[config.mk]
export PLATFORM = asap7
export DESIGN_NAME = norm_round
export DESIGN_NICKNAME = d
export VERILOG_FILES = /design/src/rtl/norm_round.sv
export SDC_FILE = /design/constraint.sdc
export NUM_CORES = 1
export LEC_CHECK = 0
export BUFFER_PORTS_ARGS = -buffer_cell BUFx2_ASAP7_75t_R
export CAP_MARGIN = 20
export CORE_MARGIN = 1.5
export CORE_UTILIZATION = 40
export CORNER = BC
export DETAILED_ROUTE_END_ITERATION = 10
export PLACE_DENSITY = 0.61
export SLEW_MARGIN = 0
export SYNTH_ARGS = -nofsm -noshare
export SYNTH_HDL_FRONTEND = slang
export SYNTH_SLANG_ARGS = --single-unit
[constraint.sdc]
# times in ps, capacitances in fF
create_clock -name clk -period 620 [get_ports clk]
set_clock_uncertainty 10 [all_clocks]
set_input_delay 93 -clock clk [delete_from_list [all_inputs] [get_ports clk]]
set_output_delay 93 -clock clk [all_outputs]
set_load 0.5 [all_outputs]
[src/rtl/norm_round.sv]
// Post-add normalizer and round-to-nearest-even stage for a float adder.
// Takes the unnormalized sum plus guard/round/sticky bits and returns a packed float with flags.
module norm_round #(
  parameter int N_float = 32,
  parameter int N_exp   = 8,
  parameter int N_mant  = 23
) (
  input  logic                clk,
  input  logic                rst,
  input  logic                in_valid,
  output logic                in_ready,
  input  logic                sign_in,
  input  logic [N_exp-1:0]    exp_in,
  input  logic [N_mant+1:0]   mant_in,
  input  logic [2:0]          grs_in,
  output logic                out_valid,
  input  logic                out_ready,
  output logic [N_float-1:0]  float_R,
  output logic                overflow,
  output logic                underflow,
  output logic                inexact
);

  typedef enum logic [2:0] {IDLE, NORM, ROUND, RENORM, DONE} state_t;

  localparam logic [N_mant+1:0] MANT_ONE = 1;
  localparam logic [N_exp:0]    EXP_ONE  = 1;
  localparam logic [N_exp:0]    EXP_MAX  = {1'b0, {N_exp{1'b1}}};

  state_t            state, state_n;
  logic [N_mant+1:0] mant_r, mant_n, mant_inc;
  logic [N_exp:0]    exp_r, exp_n, exp_inc, exp_dec;
  logic              g_r, r_r, s_r, g_n, r_n, s_n;
  logic              sign_r, sign_n;
  logic              ovf_r, unf_r, inx_r, ovf_n, unf_n, inx_n;

  always_ff @(posedge clk or posedge rst) begin
    if (rst) begin
      state  <= IDLE;
      mant_r <= '0;
      exp_r  <= '0;
      g_r    <= 1'b0;
      r_r    <= 1'b0;
      s_r    <= 1'b0;
      sign_r <= 1'b0;
      ovf_r  <= 1'b0;
      unf_r  <= 1'b0;
      inx_r  <= 1'b0;
    end else begin
      state  <= state_n;
      mant_r <= mant_n;
      exp_r  <= exp_n;
      g_r    <= g_n;
      r_r    <= r_n;
      s_r    <= s_n;
      sign_r <= sign_n;
      ovf_r  <= ovf_n;
      unf_r  <= unf_n;
      inx_r  <= inx_n;
    end
  end

  always_comb begin
    state_n  = state;
    mant_n   = mant_r;
    exp_n    = exp_r;
    g_n      = g_r;
    r_n      = r_r;
    s_n      = s_r;
    sign_n   = sign_r;
    ovf_n    = ovf_r;
    unf_n    = unf_r;
    inx_n    = inx_r;
    mant_inc = mant_r + MANT_ONE;
    exp_inc  = exp_r + EXP_ONE;
    exp_dec  = exp_r - EXP_ONE;

    case (state)
      IDLE: begin
        if (in_valid) begin
          mant_n  = mant_in;
          exp_n   = {1'b0, exp_in};
          {g_n, r_n, s_n} = grs_in;
          sign_n  = sign_in;
          ovf_n   = 1'b0;
          unf_n   = 1'b0;
          inx_n   = 1'b0;
          state_n = NORM;
        end
      end
      NORM: begin
        if (mant_r == '0 && {g_r, r_r, s_r} == 3'b000) begin
          sign_n  = 1'b0;
          exp_n   = '0;
          state_n = DONE;
        end else if (mant_r[N_mant+1]) begin
          mant_n = {1'b0, mant_r[N_mant+1:1]};
          g_n    = mant_r[0];
          r_n    = g_r;
          s_n    = r_r | s_r;
          // Reaching the all-ones exponent means the result is infinity.
          if (exp_inc >= EXP_MAX) begin
            exp_n   = EXP_MAX;
            mant_n  = '0;
            ovf_n   = 1'b1;
            state_n = DONE;
          end else begin
            exp_n   = exp_inc;
            state_n = ROUND;
          end
        end else if (!mant_r[N_mant]) begin
          // No denormals: a shift that would land on exponent 0 flushes to signed zero.
          if (exp_r <= EXP_ONE) begin
            mant_n  = '0;
            exp_n   = '0;
            unf_n   = 1'b1;
            state_n = DONE;
          end else begin
            mant_n = {mant_r[N_mant:0], g_r};
            g_n    = r_r;
            r_n    = 1'b0;
            exp_n  = exp_dec;
          end
        end else begin
          state_n = ROUND;
        end
      end
      ROUND: begin
        inx_n   = g_r | r_r | s_r;
        state_n = DONE;
        if (g_r & (r_r | s_r | mant_r[0])) begin
          mant_n = mant_inc;
          if (mant_inc[N_mant+1]) state_n = RENORM;
        end
      end
      RENORM: begin
        mant_n  = {1'b0, mant_r[N_mant+1:1]};
        state_n = DONE;
        if (exp_inc >= EXP_MAX) begin
          exp_n  = EXP_MAX;
          mant_n = '0;
          ovf_n  = 1'b1;
        end else begin
          exp_n  = exp_inc;
        end
      end
      DONE: begin
        if (out_ready) state_n = IDLE;
      end
      default: state_n = IDLE;
    endcase
  end

  assign in_ready  = (state == IDLE);
  assign out_valid = (state == DONE);
  assign float_R   = (state == DONE) ? {sign_r, exp_r[N_exp-1:0], mant_r[N_mant-1:0]} : '0;
  assign overflow  = ovf_r;
  assign underflow = unf_r;
  assign inexact   = inx_r;

endmodule

==> key figures, run 1 <==
Outcome
  • Run status: complete, no violations

Die
  • Starting utilization of the core area: 41.2%
  • Die area: 249 um2
  • Die Width: 15.8 um
  • Cell row count: 46
  • Height of the chip: 15.8 um
  • Count of boundary I/O pins: 78
  • Area of the core: 158 um2

Finish
  • Area growth syn-to-layout: 8.65%
  • Share of cells above drive strength 1: 35.1%
  • Antenna diodes: 0
  • Net total in the final layout: 638

Power
  • Power share of the sequential group: 31.6%
  • Worst vdd rail ir drop: 2460 uV
  • Overall power after layout: 1.07 mW
  • Comb pwr share: 62.1%
  • Pwr per Cell Area: 15,100 nW/um2
  • Internal Dissipation: 0.552 mW
  • Switching power summed over all nets: 0.518 mW
  • Leakage Power: 36.2 nW
  • Net switching fraction of the power: 48.4%
  • Clock power share: 6.3%

Synth
  • Synth warnings: 1
  • Synth area leader: DFFASRHQNx1_ASAP7_75t_R
  • Share of synthesized flip-flops with an asynchronous set or reset: 100%
  • #FFs+latches synth: 44
  • Post-synthesis instance area: 65.2 um2
  • Synthesized area per cell: 0.124 um2
  • Most used flip-flop cell after synthesis: DFFASRHQNx1_ASAP7_75t_R
  • Proportion of synthesized chip area in sequential cells: 25.6%
  • Number of distinct library cells after synthesis: 43
  • Biggest area contributors in the synthesized netlist: DFFASRHQNx1_ASAP7_75t_R, OA21x2_ASAP7_75t_R, NAND2x1_ASAP7_75t_R
  • Synth top cells by count: DFFASRHQNx1_ASAP7_75t_R, INVx1_ASAP7_75t_R, OA21x2_ASAP7_75t_R
  • Number of instances in the synthesized netlist: 528
  • Most frequent cell after synthesis: DFFASRHQNx1_ASAP7_75t_R
  • Fraction of post-synthesis cell area in the top cell type by area: 25.6%

STA
  • Final worst slack: 203 ps
  • Ratio of final minimum period to clock period: 67.3%
  • Max-Slew Margin vs Limit: 50.7%
  • Transition time of the tightest slew-check pin: 158 ps
  • Peak Freq: 2.40 GHz
  • Number of pins with negative max-slew slack in the final report: 0
  • Post-layout min period: 417 ps
  • Final-report hold violation count: 0
  • RSZ-0062 raised after global routing: no
  • Total negative slack for setup checks: 0 ps
  • Setup violations, final: 0

Global route
  • Largest net degree at the start of global routing: 45
  • Grt total ovfl: 0
  • Vias in the first global route: 4,892
  • Total Routing Usage GR: 8.58%
  • Wire length of the first global-routing pass: 2.72 mm

Min path
  • Kind of path behind the tightest hold check: register to register
  • Worst hold path depth: 1

CTS
  • H-tree levels: 2
  • Clock latency on the worst-skew pair: 46 ps
  • Clock transition at path regs: 19 ps
  • Clock root buffer master: BUFx4_ASAP7_75t_R
  • Clock Sinks: 44
  • Clock tree from TritonCTS: built
  • Post-CTS Setup Bufs: 0
  • Total clock buffers created by CTS: 5
  • Longest Clk Path Bufs: 2
  • Resized cells post-CTS: 0
  • Number of buffers inserted for hold repair after clock tree synthesis: 0

Critical path
  • CP startpoint kind: register
  • Largest stage delay, worst path: 74 ps
  • Category of the worst setup path capture point: primary output
  • Data required time of the worst path: 517 ps
  • Type of the worst setup path: register to primary output
  • Highest-delay cell along the critical path: DFFASRHQNx1_ASAP7_75t_R
  • Critical path peak fanout: 19
  • Number of cells on the worst reg-to-reg path: 6
  • Cell Chain, Critical Path: NAND2x1 > OR2x2 > INVx1 > AND2x2 > BUFx2
  • Arrival time of the worst setup path: 314 ps

Placement
  • HPWL after DPL: 1.30 mm
  • Worst slack at placement: 252 ps
  • Buffers on Ports: 77
  • GPL Wtd Cong: 0.589

Routing
  • Residual antenna-violating net count after detailed routing: 0
  • Sum of M4 wire segment lengths after detailed routing: 202 um
  • First-pass iteration count of the detailed router: 6
  • Vias per cell: 8.15
  • Number of DRC violations after detailed-routing iteration 0: 184
  • Per-cell routed wire length: 2.60 um
  • M3 Wirelength: 852 um
  • Sum of routed wire length over all layers: 1.79 mm
  • WL M2: 668 um
  • DRC Markers: 0
  • Vias: 5,622

Run
  • Count of max-cap constraint violations: 0
-- routing by layer --
layer  global-route usage [%]  share of wire, %  up-vias
M4                       2.49                11       75
M6                          0             0.056        0
M5                       2.29               3.8        4
M7                          0                 0        -
M3                       16.6                48      425
M2                       20.4                37     3118
M1                          -                 -     2000
-- kinds of logic after synthesis --
logic type,share of synthesized area (%)
AND/OR/NAND/NOR,26.8
AO/OA/AOI/OAI,32.8
buffers and inverters,11.2
flip-flops,25.6
XOR/XNOR,3.49
other,0.0671
-- per-stage QoR --
step	utilization (%)	cells	hold slack, ps	cell area [um2]
4_1_cts	44.8	690	30.8	70.9
3_3_place_gp	44.2	682	29.9	70.0
6_report	44.8	690	30.6	70.9
2_1_floorplan	-	571	28.3	67.1
5_1_grt	44.8	690	31.4	70.9
3_5_place_dp	44.2	682	30.6	70.0
-- critical path: cells and delay by family, from the launching register on --
kind / cells / cell delay (ps)
buf+inv: 2 / 75
flops: 1 / 74
simple gates: 3 / 111
-- layout make-up --
cell class	count	area [um2]
inverters	43	1.88
tie cells	44	1.92
flip-flops and latches	44	16.7
fillers	883	87.4
clock buffers	8	0.831
repair buffers	78	5.70
well taps	92	2.68
multi-input cells	381	41.2
-- state kept, by name (all words and copies together), names as in the netlist --
register	count
underflow	1
inexact	1
state	3
g_r	1
s_r	1
overflow	1
exp_r	9
sign_r	1
mant_r	25
r_r	1
-- path summary, 6_finish.rpt --
check                                from          to  slack [ps]
min in group asynchronous             rst  mant_r[13]          68
worst max-delay path             state[0]  float_R[9]         203
worst max register to register   state[0]  mant_r[10]         272
worst min-delay path            underflow   underflow          31
worst min register to register  underflow   underflow          31
max in group asynchronous             rst    state[2]         503
-- placed cells by master, fill, tap and decap left out, types with 11 or more instances in the layout --
cell type                 n
AO32x1_ASAP7_75t_R       11
NOR2x1_ASAP7_75t_R       29
BUFx2_ASAP7_75t_R        79
AO21x1_ASAP7_75t_R       32
AND4x1_ASAP7_75t_R       13
XNOR2x2_ASAP7_75t_R      11
DFFASRHQNx1_ASAP7_75t_R  44
INVx1_ASAP7_75t_R        43
NAND2x1_ASAP7_75t_R      35
AND3x1_ASAP7_75t_R       17
OAI21x1_ASAP7_75t_R      17
OR2x2_ASAP7_75t_R        11
TIEHIx1_ASAP7_75t_R      44
OA21x2_ASAP7_75t_R       36
AND2x2_ASAP7_75t_R       27
OR4x1_ASAP7_75t_R        18
OA211x2_ASAP7_75t_R      17
OR3x1_ASAP7_75t_R        18
AOI21x1_ASAP7_75t_R      18
AO221x1_ASAP7_75t_R      12
-- power groups by stage --
stage / logic, mW / clock network [mW] / registers [mW]
detailed placement: 0.659 / 0 / 0.338
CTS: 0.661 / 0.0682 / 0.335
floorplan: 0.756 / 0 / 0.214
global placement: 0.655 / 0 / 0.336
finish: 0.665 / 0.0673 / 0.338
global route: 0.693 / 0.0718 / 0.344
Note: power is estimated with default switching activity, not from simulation.
==> inputs of run 2 (changes only) <==
- PLACE_DENSITY: 0.61 -> 0.63
- clock period: 620 -> 340 ps (I/O delays scaled with it)
==> key figures, run 2 (same netlist as run 1, synthesis figures left out) <==
Routing
  • Sum of routed wire length over all layers: 1.80 mm (was 1.79 mm)
  • DRC Markers: 0 (unchanged)
  • Vias per cell: 7.86 (was 8.15)
  • Number of DRC violations after detailed-routing iteration 0: 150 (was 184)
  • Vias: 5,566 (was 5,622)
  • Residual antenna-violating net count after detailed routing: 0 (unchanged)
  • Per-cell routed wire length: 2.54 um (was 2.60 um)
  • First-pass iteration count of the detailed router: 4 (was 6)

Critical path
  • Reg2reg end: mant_r[8] (was mant_r[10])
  • Type of the worst setup path: register to primary output (unchanged)
  • Launch point of the worst path: state[0] (unchanged)
  • Critical path peak fanout: 17 (was 19)
  • Category of the worst setup path capture point: primary output (unchanged)
  • FF-to-FF Start: exp_r[4] (was state[0])
  • CP startpoint kind: register (unchanged)
  • Number of cells on the worst reg-to-reg path: 6 (unchanged)
  • Data required time of the worst path: 279 ps (was 517 ps)
  • Arrival time of the worst setup path: 256 ps (was 314 ps)
  • Highest-delay cell along the critical path: DFFASRHQNx1_ASAP7_75t_R (unchanged)
  • Cell Chain, Critical Path: NAND2x1 > OR2x2 > INVx1 > AND2x2 > BUFx2 (unchanged)
  • Reg2Reg Setup Slack: 55 ps (was 272 ps)
  • Largest stage delay, worst path: 76 ps (was 74 ps)

Finish
  • Most common cell after layout, fill and taps aside: BUFx2_ASAP7_75t_R (unchanged)
  • Leading registers by flop count: mant_r (25), exp_r (9), state (3) (unchanged)
  • Antenna diodes: 0 (unchanged)
  • Top library cells by usage in the layout, fill and taps aside: BUFx2_ASAP7_75t_R, DFFASRHQNx1_ASAP7_75t_R, TIEHIx1_ASAP7_75t_R, INVx1_ASAP7_75t_R, OA21x2_ASAP7_75t_R (unchanged)
  • Register with the highest flop count: mant_r (unchanged)
  • Final Non-Filler Cells: 708 (was 690)
  • Net total in the final layout: 656 (was 638)
  • Number of flip-flops under the largest register name: 25 (unchanged)
  • Final Cell Area: 72.5 um2 (was 70.9 um2)
  • Share of cells above drive strength 1: 37.0% (was 35.1%)
  • Area growth syn-to-layout: 11.2% (was 8.65%)

STA
  • Final-report hold violation count: 0 (unchanged)
  • RSZ-0062 raised after global routing: no (unchanged)
  • Hold WS: 7.46 ps (was 30.6 ps)
  • Transition time of the tightest slew-check pin: 114 ps (was 158 ps)
  • Setup violations, final: 0 (unchanged)
  • Post-layout min period: 317 ps
  • Number of pins with negative max-slew slack in the final report: 0 (unchanged)
  • Ratio of final minimum period to clock period: 93.1%
  • Peak Freq: 3.16 GHz
  • Total negative slack for setup checks: 0 ps (unchanged)
  • Max-Slew Margin vs Limit: 64.4% (was 50.7%)

Die
  • Height of the chip: 15.8 um (unchanged)
  • Die area: 249 um2 (unchanged)
  • Die Width: 15.8 um (unchanged)
  • Area of the core: 158 um2 (unchanged)
  • Count of boundary I/O pins: 78 (unchanged)
  • Starting utilization of the core area: 41.2% (unchanged)
  • Cell row count: 46 (unchanged)

CTS
  • Number of buffers inserted for hold repair after clock tree synthesis: 0 (unchanged)
  • Clock transition at path regs: 20 ps (was 19 ps)
  • Clock tree from TritonCTS: built (unchanged)
  • Clock root buffer master: BUFx4_ASAP7_75t_R (unchanged)
  • Clock Sinks: 44 (unchanged)
  • H-tree levels: 2 (unchanged)
  • Clock latency on the worst-skew pair: 46 ps (about the same)
  • Resized cells post-CTS: 0 (unchanged)
  • Total clock buffers created by CTS: 5 (unchanged)
  • Post-CTS Setup Bufs: 0 (unchanged)
  • Longest Clk Path Bufs: 2 (unchanged)

Outcome
  • Run status: complete, no violations (unchanged)

Placement
  • Post-DP Area: 71.6 um2 (was 70.0 um2)
  • Number of placed instances with taps included: 700 (was 682)
  • GPL Wtd Cong: 0.592 (was 0.589)
  • HPWL after DPL: 1.34 mm (was 1.30 mm)
  • Buffers on Ports: 77 (unchanged)

Global route
  • Grt total ovfl: 0 (unchanged)
  • Largest net degree at the start of global routing: 45 (unchanged)
  • Wire length of the first global-routing pass: 2.79 mm (was 2.72 mm)
  • Vias in the first global route: 5,063 (was 4,892)
  • Total Routing Usage GR: 8.87% (was 8.58%)

Min path
  • Kind of path behind the tightest hold check: input port to register (was register to register)
  • Start point of the worst min-delay path: sign_in (was underflow)
  • Hold Crit Endpoint: sign_r (was underflow)
  • Worst hold path depth: 2 (was 1)

Run
  • Count of max-cap constraint violations: 0 (unchanged)

Power
  • Worst vdd rail ir drop: 4260 uV (was 2460 uV)
  • Pwr per Cell Area: 27,700 nW/um2 (was 15,100 nW/um2)
  • Leakage Power: 37.6 nW (was 36.2 nW)
[run 2: worst max-delay path, delay by kind of cell, from the launching register on]
kind	cells	cell delay [ps]
simple gates	3	81
flops	1	76
buf+inv	2	50
[run 2: worst max-delay path by stage]
stage | end | slack, ps | cells after the start
after floorplan | mant_r[22] | 84 | 9
after global placement | state[0] | 65 | 6
after detailed placement | state[0] | 60 | 6
after CTS | float_R[22] | 23 | 5
after global routing | float_R[4] | 10 | 5
final | float_R[22] | 23 | 5
[run 2: per-layer routing]
metal  up-vias  part of all wire [%]  GRT usage [%]  wire length, um
M1        2036                     -              -                -
M2        3044                    38           20.5              675
M3         408                    47           17.4              849
M4          74                    11           2.98              202
M5           4                   3.6           2.23               65
M6           0                  0.11              0                2
M7           -                     0              0                0
[run 2: cell type report]
type	instances	area, um2
fillers	867	85.8
multi-input cells	381	41.2
flip-flops and latches	44	16.7
repair buffers	96	7.28
well taps	92	2.68
tie cells	44	1.92
inverters	43	1.88
clock buffers	7	0.816
clock inverters	1	0.0729
[run 2: where the power goes]
group	internal, mW	switching, mW	leakage [nW]	total (mW)
clock	0.0605	0.0704	0.701	0.131
combinational	0.649	0.679	31.7	1.33
sequential	0.337	0.211	5.17	0.548
[run 2: per-stage QoR]
stage	power (mW)	setup slack, ps	utilization (%)
2_1_floorplan	1.77	83.8	-
3_5_place_dp	1.87	59.5	45.2
3_3_place_gp	1.86	65.0	45.2
6_report	2.01	23.4	45.8
5_1_grt	2.09	10.2	45.8
4_1_cts	2.00	23.1	45.8
==> inputs of run 3 (changes only) <==
- PLACE_DENSITY: 0.63 -> unset
- PLACE_DENSITY_LB_ADDON: unset -> 0.05
==> key figures, run 3 (same netlist as run 1, synthesis figures left out) <==
Finish
  • Register with the highest flop count: mant_r (unchanged)
  • Net total in the final layout: 660 (was 656)
  • Final Non-Filler Cells: 712 (was 708)
  • Antenna diodes: 0 (unchanged)
  • FILL cells: 892 (was 867)
  • Share of cells above drive strength 1: 37.4% (was 37.0%)
  • Area occupied by registers: 16.7 um2 (unchanged)
  • Final Cell Area: 73.1 um2 (was 72.5 um2)
  • Number of flip-flops under the largest register name: 25 (unchanged)
  • Top library cells by usage in the layout, fill and taps aside: BUFx2_ASAP7_75t_R, DFFASRHQNx1_ASAP7_75t_R, TIEHIx1_ASAP7_75t_R, INVx1_ASAP7_75t_R, OA21x2_ASAP7_75t_R (unchanged)
  • Most common cell after layout, fill and taps aside: BUFx2_ASAP7_75t_R (unchanged)
  • Leading registers by flop count: mant_r (25), exp_r (9), state (3) (unchanged)
  • Area of combinational cells with multiple inputs: 41.2 um2 (unchanged)
  • Area growth syn-to-layout: 12.1% (was 11.2%)

STA
  • Number of pins with negative max-slew slack in the final report: 0 (unchanged)
  • Transition time of the tightest slew-check pin: 146 ps (was 114 ps)
  • Post-layout min period: 309 ps (was 317 ps)
  • Setup violations, final: 0 (unchanged)
  • Ratio of final minimum period to clock period: 90.9% (was 93.1%)
  • Final-report hold violation count: 0 (unchanged)
  • Max-Slew Margin vs Limit: 54.3% (was 64.4%)
  • Peak Freq: 3.24 GHz (was 3.16 GHz)
  • Total negative slack for setup checks: 0 ps (unchanged)
  • RSZ-0062 raised after global routing: no (unchanged)

Critical path
  • Type of the worst setup path: register to primary output (unchanged)
  • Arrival time of the worst setup path: 248 ps (was 256 ps)
  • Category of the worst setup path capture point: primary output (unchanged)
  • Critical path peak fanout: 17 (unchanged)
  • Data required time of the worst path: 279 ps (about the same)
  • CP startpoint kind: register (unchanged)

Routing
  • Vias: 5,734 (was 5,566)
  • Number of DRC violations after detailed-routing iteration 0: 192 (was 150)
  • Residual antenna-violating net count after detailed routing: 0 (unchanged)
  • Vias per cell: 8.05 (was 7.86)
  • First-pass iteration count of the detailed router: 4 (unchanged)
  • Per-cell routed wire length: 2.66 um (was 2.54 um)
  • Sum of routed wire length over all layers: 1.90 mm (was 1.80 mm)
  • DRC Markers: 0 (unchanged)

Global route
  • Vias in the first global route: 5,131 (was 5,063)
  • Total Routing Usage GR: 9.09% (was 8.87%)
  • Largest net degree at the start of global routing: 45 (unchanged)
  • Grt total ovfl: 0 (unchanged)
  • Wire length of the first global-routing pass: 2.86 mm (was 2.79 mm)

Min path
  • Kind of path behind the tightest hold check: input port to register (unchanged)

CTS
  • Post-CTS Setup Bufs: 0 (unchanged)
  • Clock latency on the worst-skew pair: 45 ps (was 46 ps)
  • Clock tree from TritonCTS: built (unchanged)
  • Number of buffers inserted for hold repair after clock tree synthesis: 0 (unchanged)
  • Total clock buffers created by CTS: 5 (unchanged)
  • Clock root buffer master: BUFx4_ASAP7_75t_R (unchanged)
  • Longest Clk Path Bufs: 2 (unchanged)
  • Resized cells post-CTS: 0 (unchanged)
  • Clock Sinks: 44 (unchanged)
  • Clock transition at path regs: 21 ps (was 20 ps)
  • H-tree levels: 2 (unchanged)

Die
  • Height of the chip: 15.8 um (unchanged)
  • Count of boundary I/O pins: 78 (unchanged)
  • Cell row count: 46 (unchanged)
  • Starting utilization of the core area: 41.2% (unchanged)
  • Area of the core: 158 um2 (unchanged)
  • Die area: 249 um2 (unchanged)
  • Die Width: 15.8 um (unchanged)

Power
  • Worst vdd rail ir drop: 5320 uV (was 4260 uV)
  • Overall power after layout: 2.06 mW (was 2.01 mW)
  • Pwr per Cell Area: 28,200 nW/um2 (was 27,700 nW/um2)
  • Leakage Power: 38.1 nW (was 37.6 nW)

Placement
  • GPL Wtd Cong: 0.571 (was 0.592)
  • Post-DP Area: 72.0 um2 (was 71.6 um2)
  • HPWL after DPL: 1.40 mm (was 1.34 mm)
  • Number of placed instances with taps included: 704 (was 700)
  • Buffers on Ports: 77 (unchanged)

Outcome
  • Run status: complete, no violations (unchanged)

Run
  • Count of max-cap constraint violations: 0 (unchanged)
## run 3: cell count changes in the layout (fill, tap and decap cells not counted)
| cell | before | now |
|---|---|---|
| INVx3_ASAP7_75t_R | 1 | 0 |
| BUFx12_ASAP7_75t_R | 1 | 2 |
| BUFx3_ASAP7_75t_R | 19 | 23 |
| BUFx8_ASAP7_75t_R | 0 | 1 |
| BUFx2_ASAP7_75t_R | 78 | 77 |
## run 3: through the flow
stage | hold slack [ps] | utilization [%] | setup WS (ps)
global route | 4.27 | 46.2 | 20.6
global placement | 29.7 | 45.5 | 63.2
floorplan | 28.3 | - | 83.8
detailed placement | 29.7 | 45.5 | 56.0
finish | 6.19 | 46.2 | 30.9
CTS | 5.58 | 46.2 | 31.0
## run 3: final cells by class
cell class | count | share of cell area, %
clock buffer | 8 | 1.58
inverter | 43 | 2.57
multi-input combinational | 381 | 56.3
sequential | 44 | 22.8
tap | 92 | 3.67
tie | 44 | 2.63
timing repair buffer | 100 | 10.4
## run 3: final timing paths
kind                         endpoint  depth (start not counted)  startpoint  slack, ps
max                        float_R[7]                          5    state[1]         31
min                            sign_r                          2     sign_in          6
max reg2reg                  state[0]                          6   mant_r[4]         51
min reg2reg                 underflow                          1   underflow         30
max in group asynchronous    state[2]                          3         rst        262
min in group asynchronous  mant_r[12]                          3         rst         23
## run 3: power by group
part	internal [mW]	switching [mW]
combinational	0.662	0.730
clock	0.0881	0.0713
sequential	0.337	0.171
## run 3: routing by layer
metal  up-vias  wire length (um)  global-route usage, %
M7           -                 0                      0
M6           0                 0                      0
M5           0                51                   1.85
M4          51               203                   2.71
M3         417               876                   17.5
M2        3222               765                   22.2
M1        2044                 -                      -
## run 3: critical path: stages, from the launching register on
cell and delay [ps]:
DFFASRHQNx1_ASAP7_75t_R 67, NAND2x1_ASAP7_75t_R 29, OR2x2_ASAP7_75t_R 21, INVx1_ASAP7_75t_R 39, AND2x2_ASAP7_75t_R 30, BUFx2_ASAP7_75t_R 13
